==> src/rtl/cache_control_pkg.sv <==
// Shared types for the LC-3b two-way set-associative cache controller.
// Optional performance counters are enabled with CACHE_PERF_CNT_EN.
package lc3b_types;

    typedef enum logic [1:0] {
        IDLE      = 2'd0,
        WRITEBACK = 2'd1,
        ALLOCATE  = 2'd2
    } lc3b_cache_state;

    typedef logic        lc3b_way;
    typedef logic [15:0] lc3b_perf_count;

    localparam lc3b_perf_count PERF_COUNT_MAX = 16'hFFFF;

endpackage

==> src/rtl/cache_control_perf_counter.sv <==
// Saturating 16-bit event counter; only instantiated when CACHE_PERF_CNT_EN is defined.
module cache_perf_counter
    import lc3b_types::*;
(
    input  logic           clk,
    input  logic           reset_n,
    input  logic           inc,
    output lc3b_perf_count count
);

    always_ff @(posedge clk or negedge reset_n) begin
        if (!reset_n)
            count <= '0;
        else if (inc && (count != PERF_COUNT_MAX))
            count <= count + 16'd1;
    end

endmodule

==> src/rtl/cache_control.sv <==
// Control FSM for the LC-3b 2-way write-back/write-allocate cache.
// Hit/miss performance counters are built only when CACHE_PERF_CNT_EN is defined.
module cache_control
    import lc3b_types::*;
(
    input  logic           clk,
    input  logic           reset_n,
    input  logic           mem_read,
    input  logic           mem_write,
    input  logic [1:0]     mem_byte_enable,
    output logic           mem_resp,
    input  logic           hit0,
    input  logic           hit1,
    input  logic           valid0,
    input  logic           valid1,
    input  logic           dirty0,
    input  logic           dirty1,
    input  logic           lru_out,
    output logic           pmem_read,
    output logic           pmem_write,
    input  logic           pmem_resp,
    output logic           data_write0,
    output logic           data_write1,
    output logic           tag_write0,
    output logic           tag_write1,
    output logic           valid_write0,
    output logic           valid_write1,
    output logic           dirty_write0,
    output logic           dirty_write1,
    output logic           dirty_in,
    output logic           lru_write,
    output logic           lru_in,
    output logic           way_sel,
    output logic           datain_sel,
    output logic [1:0]     membytemux_sel,
    output logic           pmem_addr_sel,
    output lc3b_perf_count hit_count,
    output lc3b_perf_count miss_count
);

    lc3b_cache_state state, next_state;
    lc3b_way         victim, victim_q, hit_way;
    logic            req, hit, victim_dirty, leave_idle;

    assign req          = mem_read | mem_write;
    assign hit          = hit0 | hit1;
    assign hit_way      = hit0 ? 1'b0 : 1'b1;
    // Fill an empty way before evicting anything; LRU only decides between two valid ways.
    assign victim       = !valid0 ? 1'b0 : (!valid1 ? 1'b1 : lru_out);
    assign victim_dirty = victim ? (dirty1 & valid1) : (dirty0 & valid0);
    assign leave_idle   = (state == IDLE) && (next_state != IDLE);

    always_ff @(posedge clk or negedge reset_n) begin
        if (!reset_n) begin
            state    <= IDLE;
            victim_q <= 1'b0;
        end else begin
            state <= next_state;
            if (leave_idle)
                victim_q <= victim;
        end
    end

    always_comb begin
        next_state     = state;
        mem_resp       = 1'b0;
        pmem_read      = 1'b0;
        pmem_write     = 1'b0;
        data_write0    = 1'b0;
        data_write1    = 1'b0;
        tag_write0     = 1'b0;
        tag_write1     = 1'b0;
        valid_write0   = 1'b0;
        valid_write1   = 1'b0;
        dirty_write0   = 1'b0;
        dirty_write1   = 1'b0;
        dirty_in       = 1'b0;
        lru_write      = 1'b0;
        lru_in         = 1'b0;
        way_sel        = 1'b0;
        datain_sel     = 1'b0;
        membytemux_sel = 2'b00;
        pmem_addr_sel  = 1'b0;
        // Outputs stay quiet while reset is held, even though the hit path is combinational.
        if (reset_n) begin
            unique case (state)
                IDLE: begin
                    if (req && hit) begin
                        mem_resp  = 1'b1;
                        way_sel   = hit_way;
                        lru_write = 1'b1;
                        lru_in    = ~hit_way;
                        if (mem_write) begin
                            data_write0    = ~hit_way;
                            data_write1    = hit_way;
                            dirty_write0   = ~hit_way;
                            dirty_write1   = hit_way;
                            dirty_in       = 1'b1;
                            datain_sel     = 1'b1;
                            membytemux_sel = mem_byte_enable;
                        end
                    end else if (req) begin
                        next_state = victim_dirty ? WRITEBACK : ALLOCATE;
                    end
                end
                WRITEBACK: begin
                    pmem_write    = 1'b1;
                    pmem_addr_sel = 1'b1;
                    way_sel       = victim_q;
                    if (pmem_resp)
                        next_state = ALLOCATE;
                end
                ALLOCATE: begin
                    pmem_read = 1'b1;
                    if (pmem_resp) begin
                        data_write0  = ~victim_q;
                        data_write1  = victim_q;
                        tag_write0   = ~victim_q;
                        tag_write1   = victim_q;
                        valid_write0 = ~victim_q;
                        valid_write1 = victim_q;
                        dirty_write0 = ~victim_q;
                        dirty_write1 = victim_q;
                        next_state   = IDLE;
                    end
                end
                default: next_state = IDLE;
            endcase
        end
    end

`ifdef CACHE_PERF_CNT_EN
    cache_perf_counter u_hit_cnt (
        .clk     (clk),
        .reset_n (reset_n),
        .inc     (mem_resp),
        .count   (hit_count)
    );

    cache_perf_counter u_miss_cnt (
        .clk     (clk),
        .reset_n (reset_n),
        .inc     (leave_idle),
        .count   (miss_count)
    );
`else
    assign hit_count  = '0;
    assign miss_count = '0;
`endif

endmodule

==> config.mk <==
export PLATFORM = ihp-sg13g2
export DESIGN_NAME = cache_control
export DESIGN_NICKNAME = d
export VERILOG_FILES = /design/src/rtl/cache_control_pkg.sv /design/src/rtl/cache_control_perf_counter.sv /design/src/rtl/cache_control.sv
export SDC_FILE = /design/constraint.sdc
export NUM_CORES = 1
export LEC_CHECK = 0
export ABC_CLOCK_PERIOD_IN_PS = 800
export BUFFER_PORTS_ARGS = -buffer_cell sg13g2_buf_4
export CORE_AREA = 18 18 81 84
export CTS_CLUSTER_DIAMETER = 120
export DETAILED_ROUTE_END_ITERATION = 6
export DIE_AREA = 0 0 99 102
export PLACE_DENSITY = 0.55
export REMOVE_ABC_BUFFERS = 1
export SKIP_LAST_GASP = 1
export SLEW_MARGIN = 20
export SYNTH_ARGS = -nofsm -noshare
export SYNTH_HDL_FRONTEND = slang
export SYNTH_HIERARCHICAL = 1
export SYNTH_SLANG_ARGS = --single-unit
==> constraint.sdc <==
create_clock -name clk -period 0.8 [get_ports clk]
set_input_delay 0.04 -clock clk [delete_from_list [all_inputs] [get_ports clk]]
set_output_delay 0.04 -clock clk [all_outputs]
set_load 0.05 [all_outputs]
Word level (Yosys, flattened, before mapping)

Index checks and enable logic that the tools add are counted.

Eq/ne operators: 2
Mux-type cells: 46
Bitwise logic cells: 5
Reductions and logical operators: 4

Operators with widths:

| cell                 | count |
|---|---|
| $mux W1              | 32 |
| $mux W2              | 10 |
| $pmux W1 S2          | 3 |
| $pmux W2 S3          | 1 |
| $and A1 B1 Y1        | 2 |
| $eq A2 B1 Y1 const B | 1 |
| $eq A2 B2 Y1 const B | 1 |
| $logic_and A1 B1 Y1  | 2 |
| $logic_not A2 Y1     | 1 |
| $or A1 B1 Y1         | 2 |
| $reduce_bool A2 Y1   | 1 |
| $not A1 Y1           | 1 |

Bits in registers: 3
Output and inout port bits: 51

Longest topological paths before layout

Gate-level depths: netlist (run 1).

Depth after elaboration: 10
Gate-level depth with buffers: 5

Worst setup path after synthesis (run 1)

OpenSTA, ideal clock, no wires.

Path kind: flip-flop to output port
From: register state[0]
To: output port valid_write0
Arrival time: 1.305 ns
Slack: -0.545 ns
Stages on the path, launching flop included: 6
Cell sequence: dfrbpq_1 nor2b_1 and2_1 nand2_1 nor2_1 buf_1

Longest elaborated chain between the ends: 3

RTL lines:

| element                | line                | source |
|---|---|---|
| start, declared        | cache_control.sv:41 | `lc3b_cache_state state, next_state;` |
| start signal, assigned | cache_control.sv:58 | `state <= next_state;` |
| $eq A2 B2 Y1           | -                   |  |
| $mux W1 (2 in series)  | -                   |  |
| end, declared          | cache_control.sv:26 | `output logic valid_write0,` |

No other way between the ends.

Worst setup path in the final report (run 1)

From: register state[1]
To: output port membytemux_sel[0]

Longest elaborated chain between the ends: 3

RTL lines:

| element          | line                | source |
|---|---|---|
| $logic_not A2 Y1 | cache_control.sv:86 | `unique case (state)` |
| $mux W2          | cache_control.sv:86 |  |
| $mux W2          | cache_control.sv:85 | `if (reset_n) begin` |
| end, declared    | cache_control.sv:35 | `output logic [1:0] membytemux_sel,` |

No other way between the ends.

==> flow_summary_export.csv, run 1 <==
group,metric,value,unit
placement,place_hpwl,2.37,mm
run_status,violations,"negative setup slack",
sta,setup_viol,20,
route,top_layer_used,"Metal3",
sta,period_minus_slack,0.911,ns
critical_path,cp.arrival,0.87,ns
sta,hold_violations,0,
global_route,grt_max_degree,8,
clocking,cts-root-buf,"buf_2",
critical_path,crit_start,"state[1]$_DFF_PN0_",
clocking,clock_path_buffers,2,
final_layout,nets,134,
clocking,h-tree-depth,1,
critical_path,crit_path_end_kind,"output port",
route,routed_via_density,3.73,
clocking,cts_tree,"done",
final_layout,fill_cells,274,
placement,placement.cell_area,1280,um2
sta,timing.hold.ws,0.104,ns
final_layout,layout_common_cells,"tielo (32), buf_4 (17), buf_8 (15), o21ai_1 (6), buf_1 (6)",
route,wl_metal2,1.58,mm
final_layout,fin_area,1490,um2
route,metal4_length,0,um
route,drc,0,
sta,period_share,114,%
sta,grt_setup_unrepaired,"true",
logic_synthesis,synth_area,833,um2
sta,fmax,1100,MHz
pwr,power.density,604,nW/um2
route,dr.pass1.iters,2,
logic_synthesis,yosysSeqAreaShare,17.6,%
clocking,hold_buffers,0,
die,initial_core_util,20.8,%
final_layout,areaGrowthSynthToFinish,78.9,%
sta,finalMaxSlewViolations,0,
logic_synthesis,synth_warnings,3,
sta,slew-limit-headroom,94.9,%
die,io_pins,65,
min_path,hold_class,"in2async",
critical_path,path_class,"reg2out",
final_layout,post-route-util,37.1,%
pwr,vdd_drop_max,4.22,mV
global_route,track_usage,3.59,%
final_layout,drive_gt1_share,42.0,%
run_status,status,"finished with violations",
logic_synthesis,yosysUniqueCellTypes,20,
placement,portBuffers,32,
critical_path,cp-endpoint,"membytemux_sel[0]",
global_route,grt_overflow_total,0,
die,die_h,102,um
route,vias,444,
route,drt_iter0_drc,39,
critical_path,reg2reg_to,"victim_q$_DFFE_PN0P_",
final_layout,multiInputGateArea,392,um2
route,wirelength,2.63,mm
die,rows,17,
die,fp.dieW,99,um
logic_synthesis,synth_cells,83,
route,routed-wl-metal3,1.05,mm
sta,max_slew.worst_pin.slew,0.128,ns
logic_synthesis,avgSynthCellArea,10.0,um2
final_layout,insertedDiodeCount,0,
global_route,grt_pass1_vias,508,
pwr,p_leak,171,nW
critical_path,r2r_cells,5,
global_route,grt_pass1_wl,3.79,mm
route,ant_nets,0,
flow_run,cap_viol_max_count,0,
critical_path,ff2ff_setup_slack,-0.04,ns
die,coreArea,4010,um2
logic_synthesis,ys_ff_latch,3,
die,dieArea,10100,um2
sta,drv_fanout,0,
sta,setup_slack,-0.111,ns
critical_path,worst-endpoint-required,0.76,ns
critical_path,start_kind,"flip-flop",
final_layout,final_common_cell,"tielo",
final_layout,regArea,149,um2
global_route,antenna_found_initial,0,
clocking,cts_buffers,3,
clocking,clk_pin_slew,0.03,ns
route,wl_per_cell,22.1,um
placement,place_congestion,0.536,
critical_path,path_max_fanout,3,
clocking,clkSinkCount,3,
sta,finClkSkew,0.00334,ns
die,taps,0,
critical_path,reg2reg_from,"state[1]$_DFF_PN0_",
clocking,worstSkewPairLatency,0.13,ns
kinds of logic (layout without fill, tap and decap cells):
| family | count (synthesis) | after routing | share of synthesized area (%) |
|---|---|---|---|
| multiplexers | 2 | 2 | 4.36 |
| flip-flops | 3 | 3 | 17.6 |
| other | 1 | 32 | 0.872 |
| AO/OA/AOI/OAI | 8 | 8 | 9.14 |
| AND/OR/NAND/NOR | 26 | 26 | 31.4 |
| buffers and inverters | 43 | 48 | 36.6 |
cell type report:
cell class	instances	area share, %
Clock buffer	3	1.83
Clock inverter	1	0.365
Inverter	4	1.46
Multi-Input combinational cell	36	26.3
Sequential cell	3	9.99
Tie cell	32	15.6
Timing Repair Buffer	40	44.5
cells in the mapped netlist:
cell      number  share of area, %
a22oi_1        2               2.6
and2_1         7               7.6
and2_2         1               1.3
buf_1         39                34
dfrbpq_1       3                18
inv_1          4               2.6
mux2_1         2               4.4
nand2_1        3               2.6
nand2_2        1               1.3
nand2b_1       1               1.1
nand2b_2       1               1.7
nand3_1        1               1.1
nand3b_1       2               3.1
nor2_1         4               3.5
nor2_2         1               1.3
nor2b_1        2               2.2
nor3_2         1               2.0
nor4_2         1               2.6
o21ai_1        6               6.5
tielo          1              0.87
layer usage:
metal | track usage, % | vias up
Metal2 | 8.56 | 176
Metal4 | 0 | 0
Metal5 | 0 | -
Metal3 | 6.02 | 0
Metal1 | - | 268
state kept, by name, summed over array words and instances, names as in the netlist:
name      flops
victim_q      1
state         2
critical path, stage by stage, from the launching register on:
cell and delay [ns]:
dfrbpq_1 0.17, nand2b_2 0.12, nor4_2 0.11, and2_2 0.14
and2_1 0.10, buf_8 0.09
report_power, final:
part	internal [mW]	switching [mW]
registers	0.237	0.0172
clock network	0.0768	0.0484
logic	0.186	0.334
per-stage QoR:
stage	TNS, ns	worst slack, ns	power, mW	cells
floorplan	-7.60	-0.970	0.570	75
detailed placement	-0.00249	-0.00217	0.709	113
global route	-2.80	-0.192	0.950	119
CTS	-1.79	-0.123	0.878	118
global placement	0	0.0156	0.705	113
finish	-1.28	-0.111	0.899	119
worst min path at each step:
stage / to / slack [ns] / depth (start not counted) / from
floorplan: state[0]$_DFF_PN0_ / 0.14 / 0 / reset_n
global placement: state[0]$_DFF_PN0_ / 0.24 / 3 / valid1
detailed placement: victim_q$_DFFE_PN0P_ / 0.24 / 1 / reset_n
CTS: state[0]$_DFF_PN0_ / 0.10 / 1 / reset_n
global route: state[0]$_DFF_PN0_ / 0.09 / 1 / reset_n
finish: state[0]$_DFF_PN0_ / 0.10 / 1 / reset_n
what timing repair did:
action,in CTS,in global routing
gates cloned,0,0
setup endpoints to repair,19,22
setup buffers,2,1
pin swaps,2,8
hold endpoints to repair,0,0
gates resized for setup,16,8
Power figures use the tool's default switching activity.
==> run 2, diff against run 1 <==
--- a/config.mk
+++ b/config.mk
@@ -7,11 +7,12 @@
 export LEC_CHECK = 0
 export ABC_CLOCK_PERIOD_IN_PS = 800
 export BUFFER_PORTS_ARGS = -buffer_cell sg13g2_buf_4
-export CORE_AREA = 18 18 81 84
+export CORE_AREA = 35 35 98 101
 export CTS_CLUSTER_DIAMETER = 120
 export DETAILED_ROUTE_END_ITERATION = 6
-export DIE_AREA = 0 0 99 102
+export DIE_AREA = 0 0 133 136
 export PLACE_DENSITY = 0.55
+export RECOVER_POWER = 100
 export REMOVE_ABC_BUFFERS = 1
 export SKIP_LAST_GASP = 1
 export SLEW_MARGIN = 20
==> run 2 against run 1 <==
Effect of this change:
- the run still ends with negative setup slack unresolved
- clock-buffer cell count is the same
- via count grew 18%
- cell area increased by 9.6%
- maximum frequency is 10% lower
- first-iteration DRC count fell by 72%
- critical path type unchanged
- critical endpoint unchanged
- largest power group unchanged
- highest routed layer is now Metal4
==> flow_summary_export.csv, run 2 (synthesized netlist as in run 1, its figures left out) <==
group,metric,value,unit
pwr,vdd_drop_max,4.69,mV
global_route,grt_pass1_vias,553,
final_layout,final_common_cell,"tielo",
final_layout,post-route-util,42.9,%
sta,period_minus_slack,1.01,ns
final_layout,largestRegisters,"state (2), victim_q (1)",
final_layout,regArea,151,um2
route,ant_nets,0,
final_layout,fill_cells,241,
route,routed-wl-metal3,1.68,mm
final_layout,largest_reg_flops,2,
die,coreArea,3800,um2
placement,dp_cells,115,
clocking,cts_tree,"done",
sta,grt_setup_unrepaired,"true",
final_layout,drive_gt1_share,43.8,%
global_route,track_usage,2.99,%
global_route,grt_max_degree,8,
critical_path,path_class,"reg2out",
sta,max_slew.worst_pin.slew,0.143,ns
die,die_h,136,um
route,wl_per_cell,32.8,um
sta,finClkSkew,0.000378,ns
sta,finalMaxSlewViolations,0,
clocking,clkSinkCount,3,
placement,portBuffers,32,
clocking,cts-root-buf,"buf_2",
sta,fmax,986,MHz
final_layout,multiInputGateArea,397,um2
run_status,status,"finished with violations",
final_layout,nets,143,
route,vias,522,
sta,period_share,127,%
global_route,antenna_found_initial,0,
route,wl_metal2,2.50,mm
final_layout,final_cells,128,
die,initial_core_util,21.9,%
final_layout,layout_common_cells,"tielo (32), buf_8 (21), buf_4 (13), buf_1 (12)",
die,taps,0,
die,rows,16,
clocking,worstSkewPairLatency,0.14,ns
critical_path,cp.arrival,0.97,ns
clocking,cts_buffers,3,
clocking,h-tree-depth,1,
die,fp.dieW,133,um
critical_path,crit_path_end_kind,"output port",
global_route,grt_overflow_total,0,
die,io_pins,65,
global_route,grt_pass1_wl,5.19,mm
sta,drv_fanout,0,
final_layout,top_register,"state",
route,drt_iter0_drc,11,
sta,setup_viol,22,
placement,place_hpwl,3.62,mm
pwr,p_leak,153,nW
critical_path,worst-endpoint-required,0.76,ns
clocking,clk_pin_slew,0.03,ns
route,dr.pass1.iters,3,
placement,place_congestion,0.521,
min_path,hold_class,"in2async",
final_layout,insertedDiodeCount,0,
route,routed_via_density,4.08,
sta,setup_slack,-0.214,ns
clocking,clock_path_buffers,2,
die,dieArea,18100,um2
pwr,power.density,600,nW/um2
route,drc,0,
critical_path,start_kind,"flip-flop",
run_status,violations,"negative setup slack",
flow_run,cap_viol_max_count,0,
route,metal4_length,15,um
placement,placement.cell_area,1300,um2
final_layout,areaGrowthSynthToFinish,96.1,%
critical_path,path_max_fanout,4,
sta,hold_violations,0,
route,wirelength,4.19,mm
final_layout,fin_area,1630,um2
sta,slew-limit-headroom,94.3,%
critical_path,ff2ff_setup_slack,-0.14,ns
## run 2: changes by cell type in the layout (fill, tap and decap cells not counted)
| cell | delta |
|---|---|
| and2_1 | -1 |
| and2_2 | +1 |
| buf_1 | +6 |
| buf_2 | +1 |
| buf_4 | -4 |
| buf_8 | +6 |
| dfrbpq_1 | -1 |
| dfrbpq_2 | +1 |
| nor2_1 | -1 |
| nor2_2 | +1 |
## run 2: final timing paths
path / from / end / depth (start not counted)
setup / recovery: state[1]$_DFF_PN0_ / membytemux_sel[0] / 5
hold / removal: reset_n / state[0]$_DFF_PN0_ / 1
setup reg to reg: state[1]$_DFF_PN0_ / victim_q$_DFFE_PN0P_ / 6
hold reg to reg: state[0]$_DFF_PN0_ / state[0]$_DFF_PN0_ / 3
max in group asynchronous: reset_n / victim_q$_DFFE_PN0P_ / 1
min in group clk: valid1 / state[0]$_DFF_PN0_ / 3
## run 2: metal layers
metal   part of all wire, %  up-vias  global-route usage, %
Metal5                    0        -                      0
Metal4                 0.36        0                      0
Metal3                   40        6                   4.20
Metal2                   60      233                   8.27
Metal1                    -      283                      -
## run 2: layout make-up
type	instances	share of cell area [%]
clock buffer	3	1.67
clock inverter	1	0.333
inverter	4	1.33
multi-input combinational	36	24.3
sequential	3	9.22
tie	32	14.2
timing repair buffer	49	48.9
## run 2: through the flow
step	total power, mW	setup TNS (ns)	worst slack, ns	hold WS (ns)
after floorplan	0.570	-7.60	-0.970	0.137
after global placement	0.719	-0.0253	-0.0253	0.246
after detailed placement	0.721	-0.0298	-0.0143	0.244
after CTS	0.949	-2.07	-0.137	0.0978
after global routing	1.03	-3.70	-0.274	0.0920
final	0.980	-2.60	-0.214	0.0950
## run 2: repair_timing
action	in CTS	in global routing
hold endpoints to repair	0	0
setup endpoints to repair	19	22
pin swaps	8	6
setup buffers	12	5
hold buffers	0	0
gates resized for setup	28	9
## run 2: where the power goes
group          internal [mW]  switching [mW]
clock network         0.0768          0.0511
logic                  0.230           0.372
registers              0.239          0.0108
## run 2: critical path, cell delays in order (launching register included)
cell and delay [ns]:
dfrbpq_2 0.18, nand2b_2 0.12, nor4_2 0.12, and2_2 0.16, and2_1 0.13, buf_8 0.11
==> run 3, diff against run 2 <==
--- a/config.mk
+++ b/config.mk
@@ -11,6 +11,7 @@
 export CTS_CLUSTER_DIAMETER = 120
 export DETAILED_ROUTE_END_ITERATION = 6
 export DIE_AREA = 0 0 133 136
+export GPL_TIMING_DRIVEN = 0
 export PLACE_DENSITY = 0.55
 export RECOVER_POWER = 100
 export REMOVE_ABC_BUFFERS = 1
==> run 3 against run 2 <==
Effect of this change:
- the run still ends with negative setup slack unresolved
- non-clock buffer count decreased by 8
- global-route usage about the same
- register-to-register slack about the same
- clock skew increased by 0.0052 ns
- cell area decreased by 1.6%
- hold slack improved by 0.0045 ns
- clock-buffer cell count unchanged
- maximum frequency increased by 5.4%
- sequential share of layout area increased by 0.15 points
- sequential power increased by 4%
- critical path depth unchanged
==> flow_summary_export.csv, run 3 (synthesized netlist as in run 1, its figures left out) <==
group,metric,value,unit
final_layout,final_common_cell,"tielo",
final_layout,final_cells,120,
sta,drv_fanout,0,
pwr,power.density,593,nW/um2
placement,place_congestion,0.526,
global_route,track_usage,2.98,%
route,drt_iter0_drc,8,
critical_path,cp.arrival,0.92,ns
route,wl_per_cell,33.3,um
die,dieArea,18100,um2
die,coreArea,3800,um2
critical_path,path_max_fanout,4,
route,wirelength,3.99,mm
run_status,violations,"negative setup slack",
critical_path,cp_slowest_stage_delay,0.18,ns
final_layout,insertedDiodeCount,0,
sta,period_minus_slack,0.962,ns
pwr,p_leak,153,nW
critical_path,path_cells,"nand2b_2 > nor4_2 > and2_2 > and2_1 > buf_8",
final_layout,drive_gt1_share,45.0,%
sta,slew-limit-headroom,94.4,%
critical_path,ff2ff_setup_slack,-0.13,ns
final_layout,largestRegisters,"state (2), victim_q (1)",
clocking,clock_path_buffers,2,
route,vias,482,
clocking,clkSinkCount,3,
sta,fmax,1040,MHz
critical_path,reg2reg_from,"state[1]$_DFF_PN0_",
critical_path,reg2reg_to,"victim_q$_DFFE_PN0P_",
route,drc,0,
critical_path,start_kind,"flip-flop",
clocking,h-tree-depth,1,
critical_path,path_class,"reg2out",
clocking,clk_pin_slew,0.03,ns
critical_path,r2r_cells,6,
clocking,cts_buffers,3,
global_route,grt_pass1_vias,572,
sta,grt_setup_unrepaired,"true",
flow_run,cap_viol_max_count,0,
global_route,grt_overflow_total,0,
sta,setup_viol,21,
sta,setup_tns,-2.15,ns
final_layout,fill_cells,252,
critical_path,worst-endpoint-required,0.76,ns
min_path,hold_class,"in2async",
final_layout,top_register,"state",
sta,finalMaxSlewViolations,0,
clocking,cts-root-buf,"buf_2",
sta,setup_slack,-0.162,ns
die,rows,16,
sta,hold_violations,0,
pwr,vdd_drop_max,9.01,mV
global_route,grt_pass1_wl,5.28,mm
sta,finClkSkew,0.00559,ns
route,dr.pass1.iters,2,
global_route,antenna_found_initial,0,
die,io_pins,65,
final_layout,areaGrowthSynthToFinish,93.0,%
sta,period_share,120,%
die,initial_core_util,21.9,%
route,ant_nets,0,
clocking,cts_tree,"done",
clocking,worstSkewPairLatency,0.14,ns
die,taps,0,
placement,place_hpwl,3.55,mm
critical_path,crit_path_end_kind,"output port",
final_layout,layout_common_cells,"tielo (32), buf_8 (18), buf_4 (14), o21ai_1 (6), buf_1 (6)",
placement,dp_cells,107,
final_layout,nets,135,
critical_path,crit_path_top_delay_cell,"dfrbpq_2",
sta,max_slew.worst_pin.slew,0.140,ns
placement,portBuffers,32,
run_status,status,"finished with violations",
route,routed_via_density,4.02,
final_layout,largest_reg_flops,2,
die,fp.dieW,133,um
global_route,grt_max_degree,8,
die,die_h,136,um
-- run 3: changes by cell type in the layout (fill, tap and decap cells not counted) --
| cell | previous run | this run |
|---|---|---|
| buf_16 | 0 | 2 |
| and2_1 | 4 | 5 |
| buf_2 | 6 | 4 |
| and2_2 | 4 | 3 |
| buf_1 | 12 | 6 |
| nor2b_1 | 2 | 1 |
| buf_4 | 13 | 14 |
| nor2b_2 | 0 | 1 |
| buf_8 | 21 | 18 |
-- run 3: report_power, final --
part | internal [mW] | switching, mW | total [mW]
combinational | 0.211 | 0.352 | 0.563
clock | 0.0769 | 0.0539 | 0.131
sequential | 0.239 | 0.0199 | 0.259
total | 0.527 | 0.426 | 0.953
-- run 3: repair_timing --
item                                    CTS  global route
endpoints found under the setup margin   22            22
pin swaps                                 9             9
setup buffers                             9             5
resized for setup                        22            17
hold buffers                              0             0
-- run 3: worst max-delay path: cells and delay by family (launching register included) --
family        cells  cell delay [ns]
buf+inv           1             0.10
simple gates      4             0.50
flops             1             0.18
-- run 3: through the flow --
step                      power [mW]  worst slack [ns]  area, um2  hold slack (ns)  util, %
final                          0.953            -0.162       1610           0.0995     42.3
after global routing            1.01            -0.217       1610           0.0890     42.3
after CTS                      0.898            -0.168       1510            0.105     39.8
after detailed placement       0.704            -0.159       1240            0.246     32.6
after global placement         0.704            -0.133       1240            0.246     32.6
after floorplan                0.570            -0.970        775            0.137        -
-- run 3: worst max path at each step --
stage | from | end | slack (ns) | cells past startpoint
after floorplan | state[1]$_DFF_PN0_ | membytemux_sel[0] | -0.97 | 4
after global placement | state[1]$_DFF_PN0_ | membytemux_sel[0] | -0.13 | 5
final | state[1]$_DFF_PN0_ | membytemux_sel[0] | -0.16 | 5
after detailed placement | state[1]$_DFF_PN0_ | membytemux_sel[1] | -0.16 | 5
after global routing | state[1]$_DFF_PN0_ | membytemux_sel[0] | -0.22 | 5
after CTS | state[1]$_DFF_PN0_ | membytemux_sel[0] | -0.17 | 5
-- run 3: layer usage --
metal	GRT usage (%)	up-vias	wire length [um]
Metal4	0	0	28
Metal1	-	268	-
Metal3	4.42	4	1640
Metal2	7.94	210	2330
Metal5	0	-	0
-- run 3: area by class of cell --
cell class | count | area, um2 | share of cell area, %
Tie cell | 32 | 232 | 14.4
Timing Repair Buffer | 41 | 771 | 48.0
Clock buffer | 3 | 27.2 | 1.69
Multi-Input combinational cell | 36 | 399 | 24.8
Clock inverter | 1 | 5.44 | 0.339
Sequential cell | 3 | 151 | 9.37
Inverter | 4 | 21.8 | 1.35
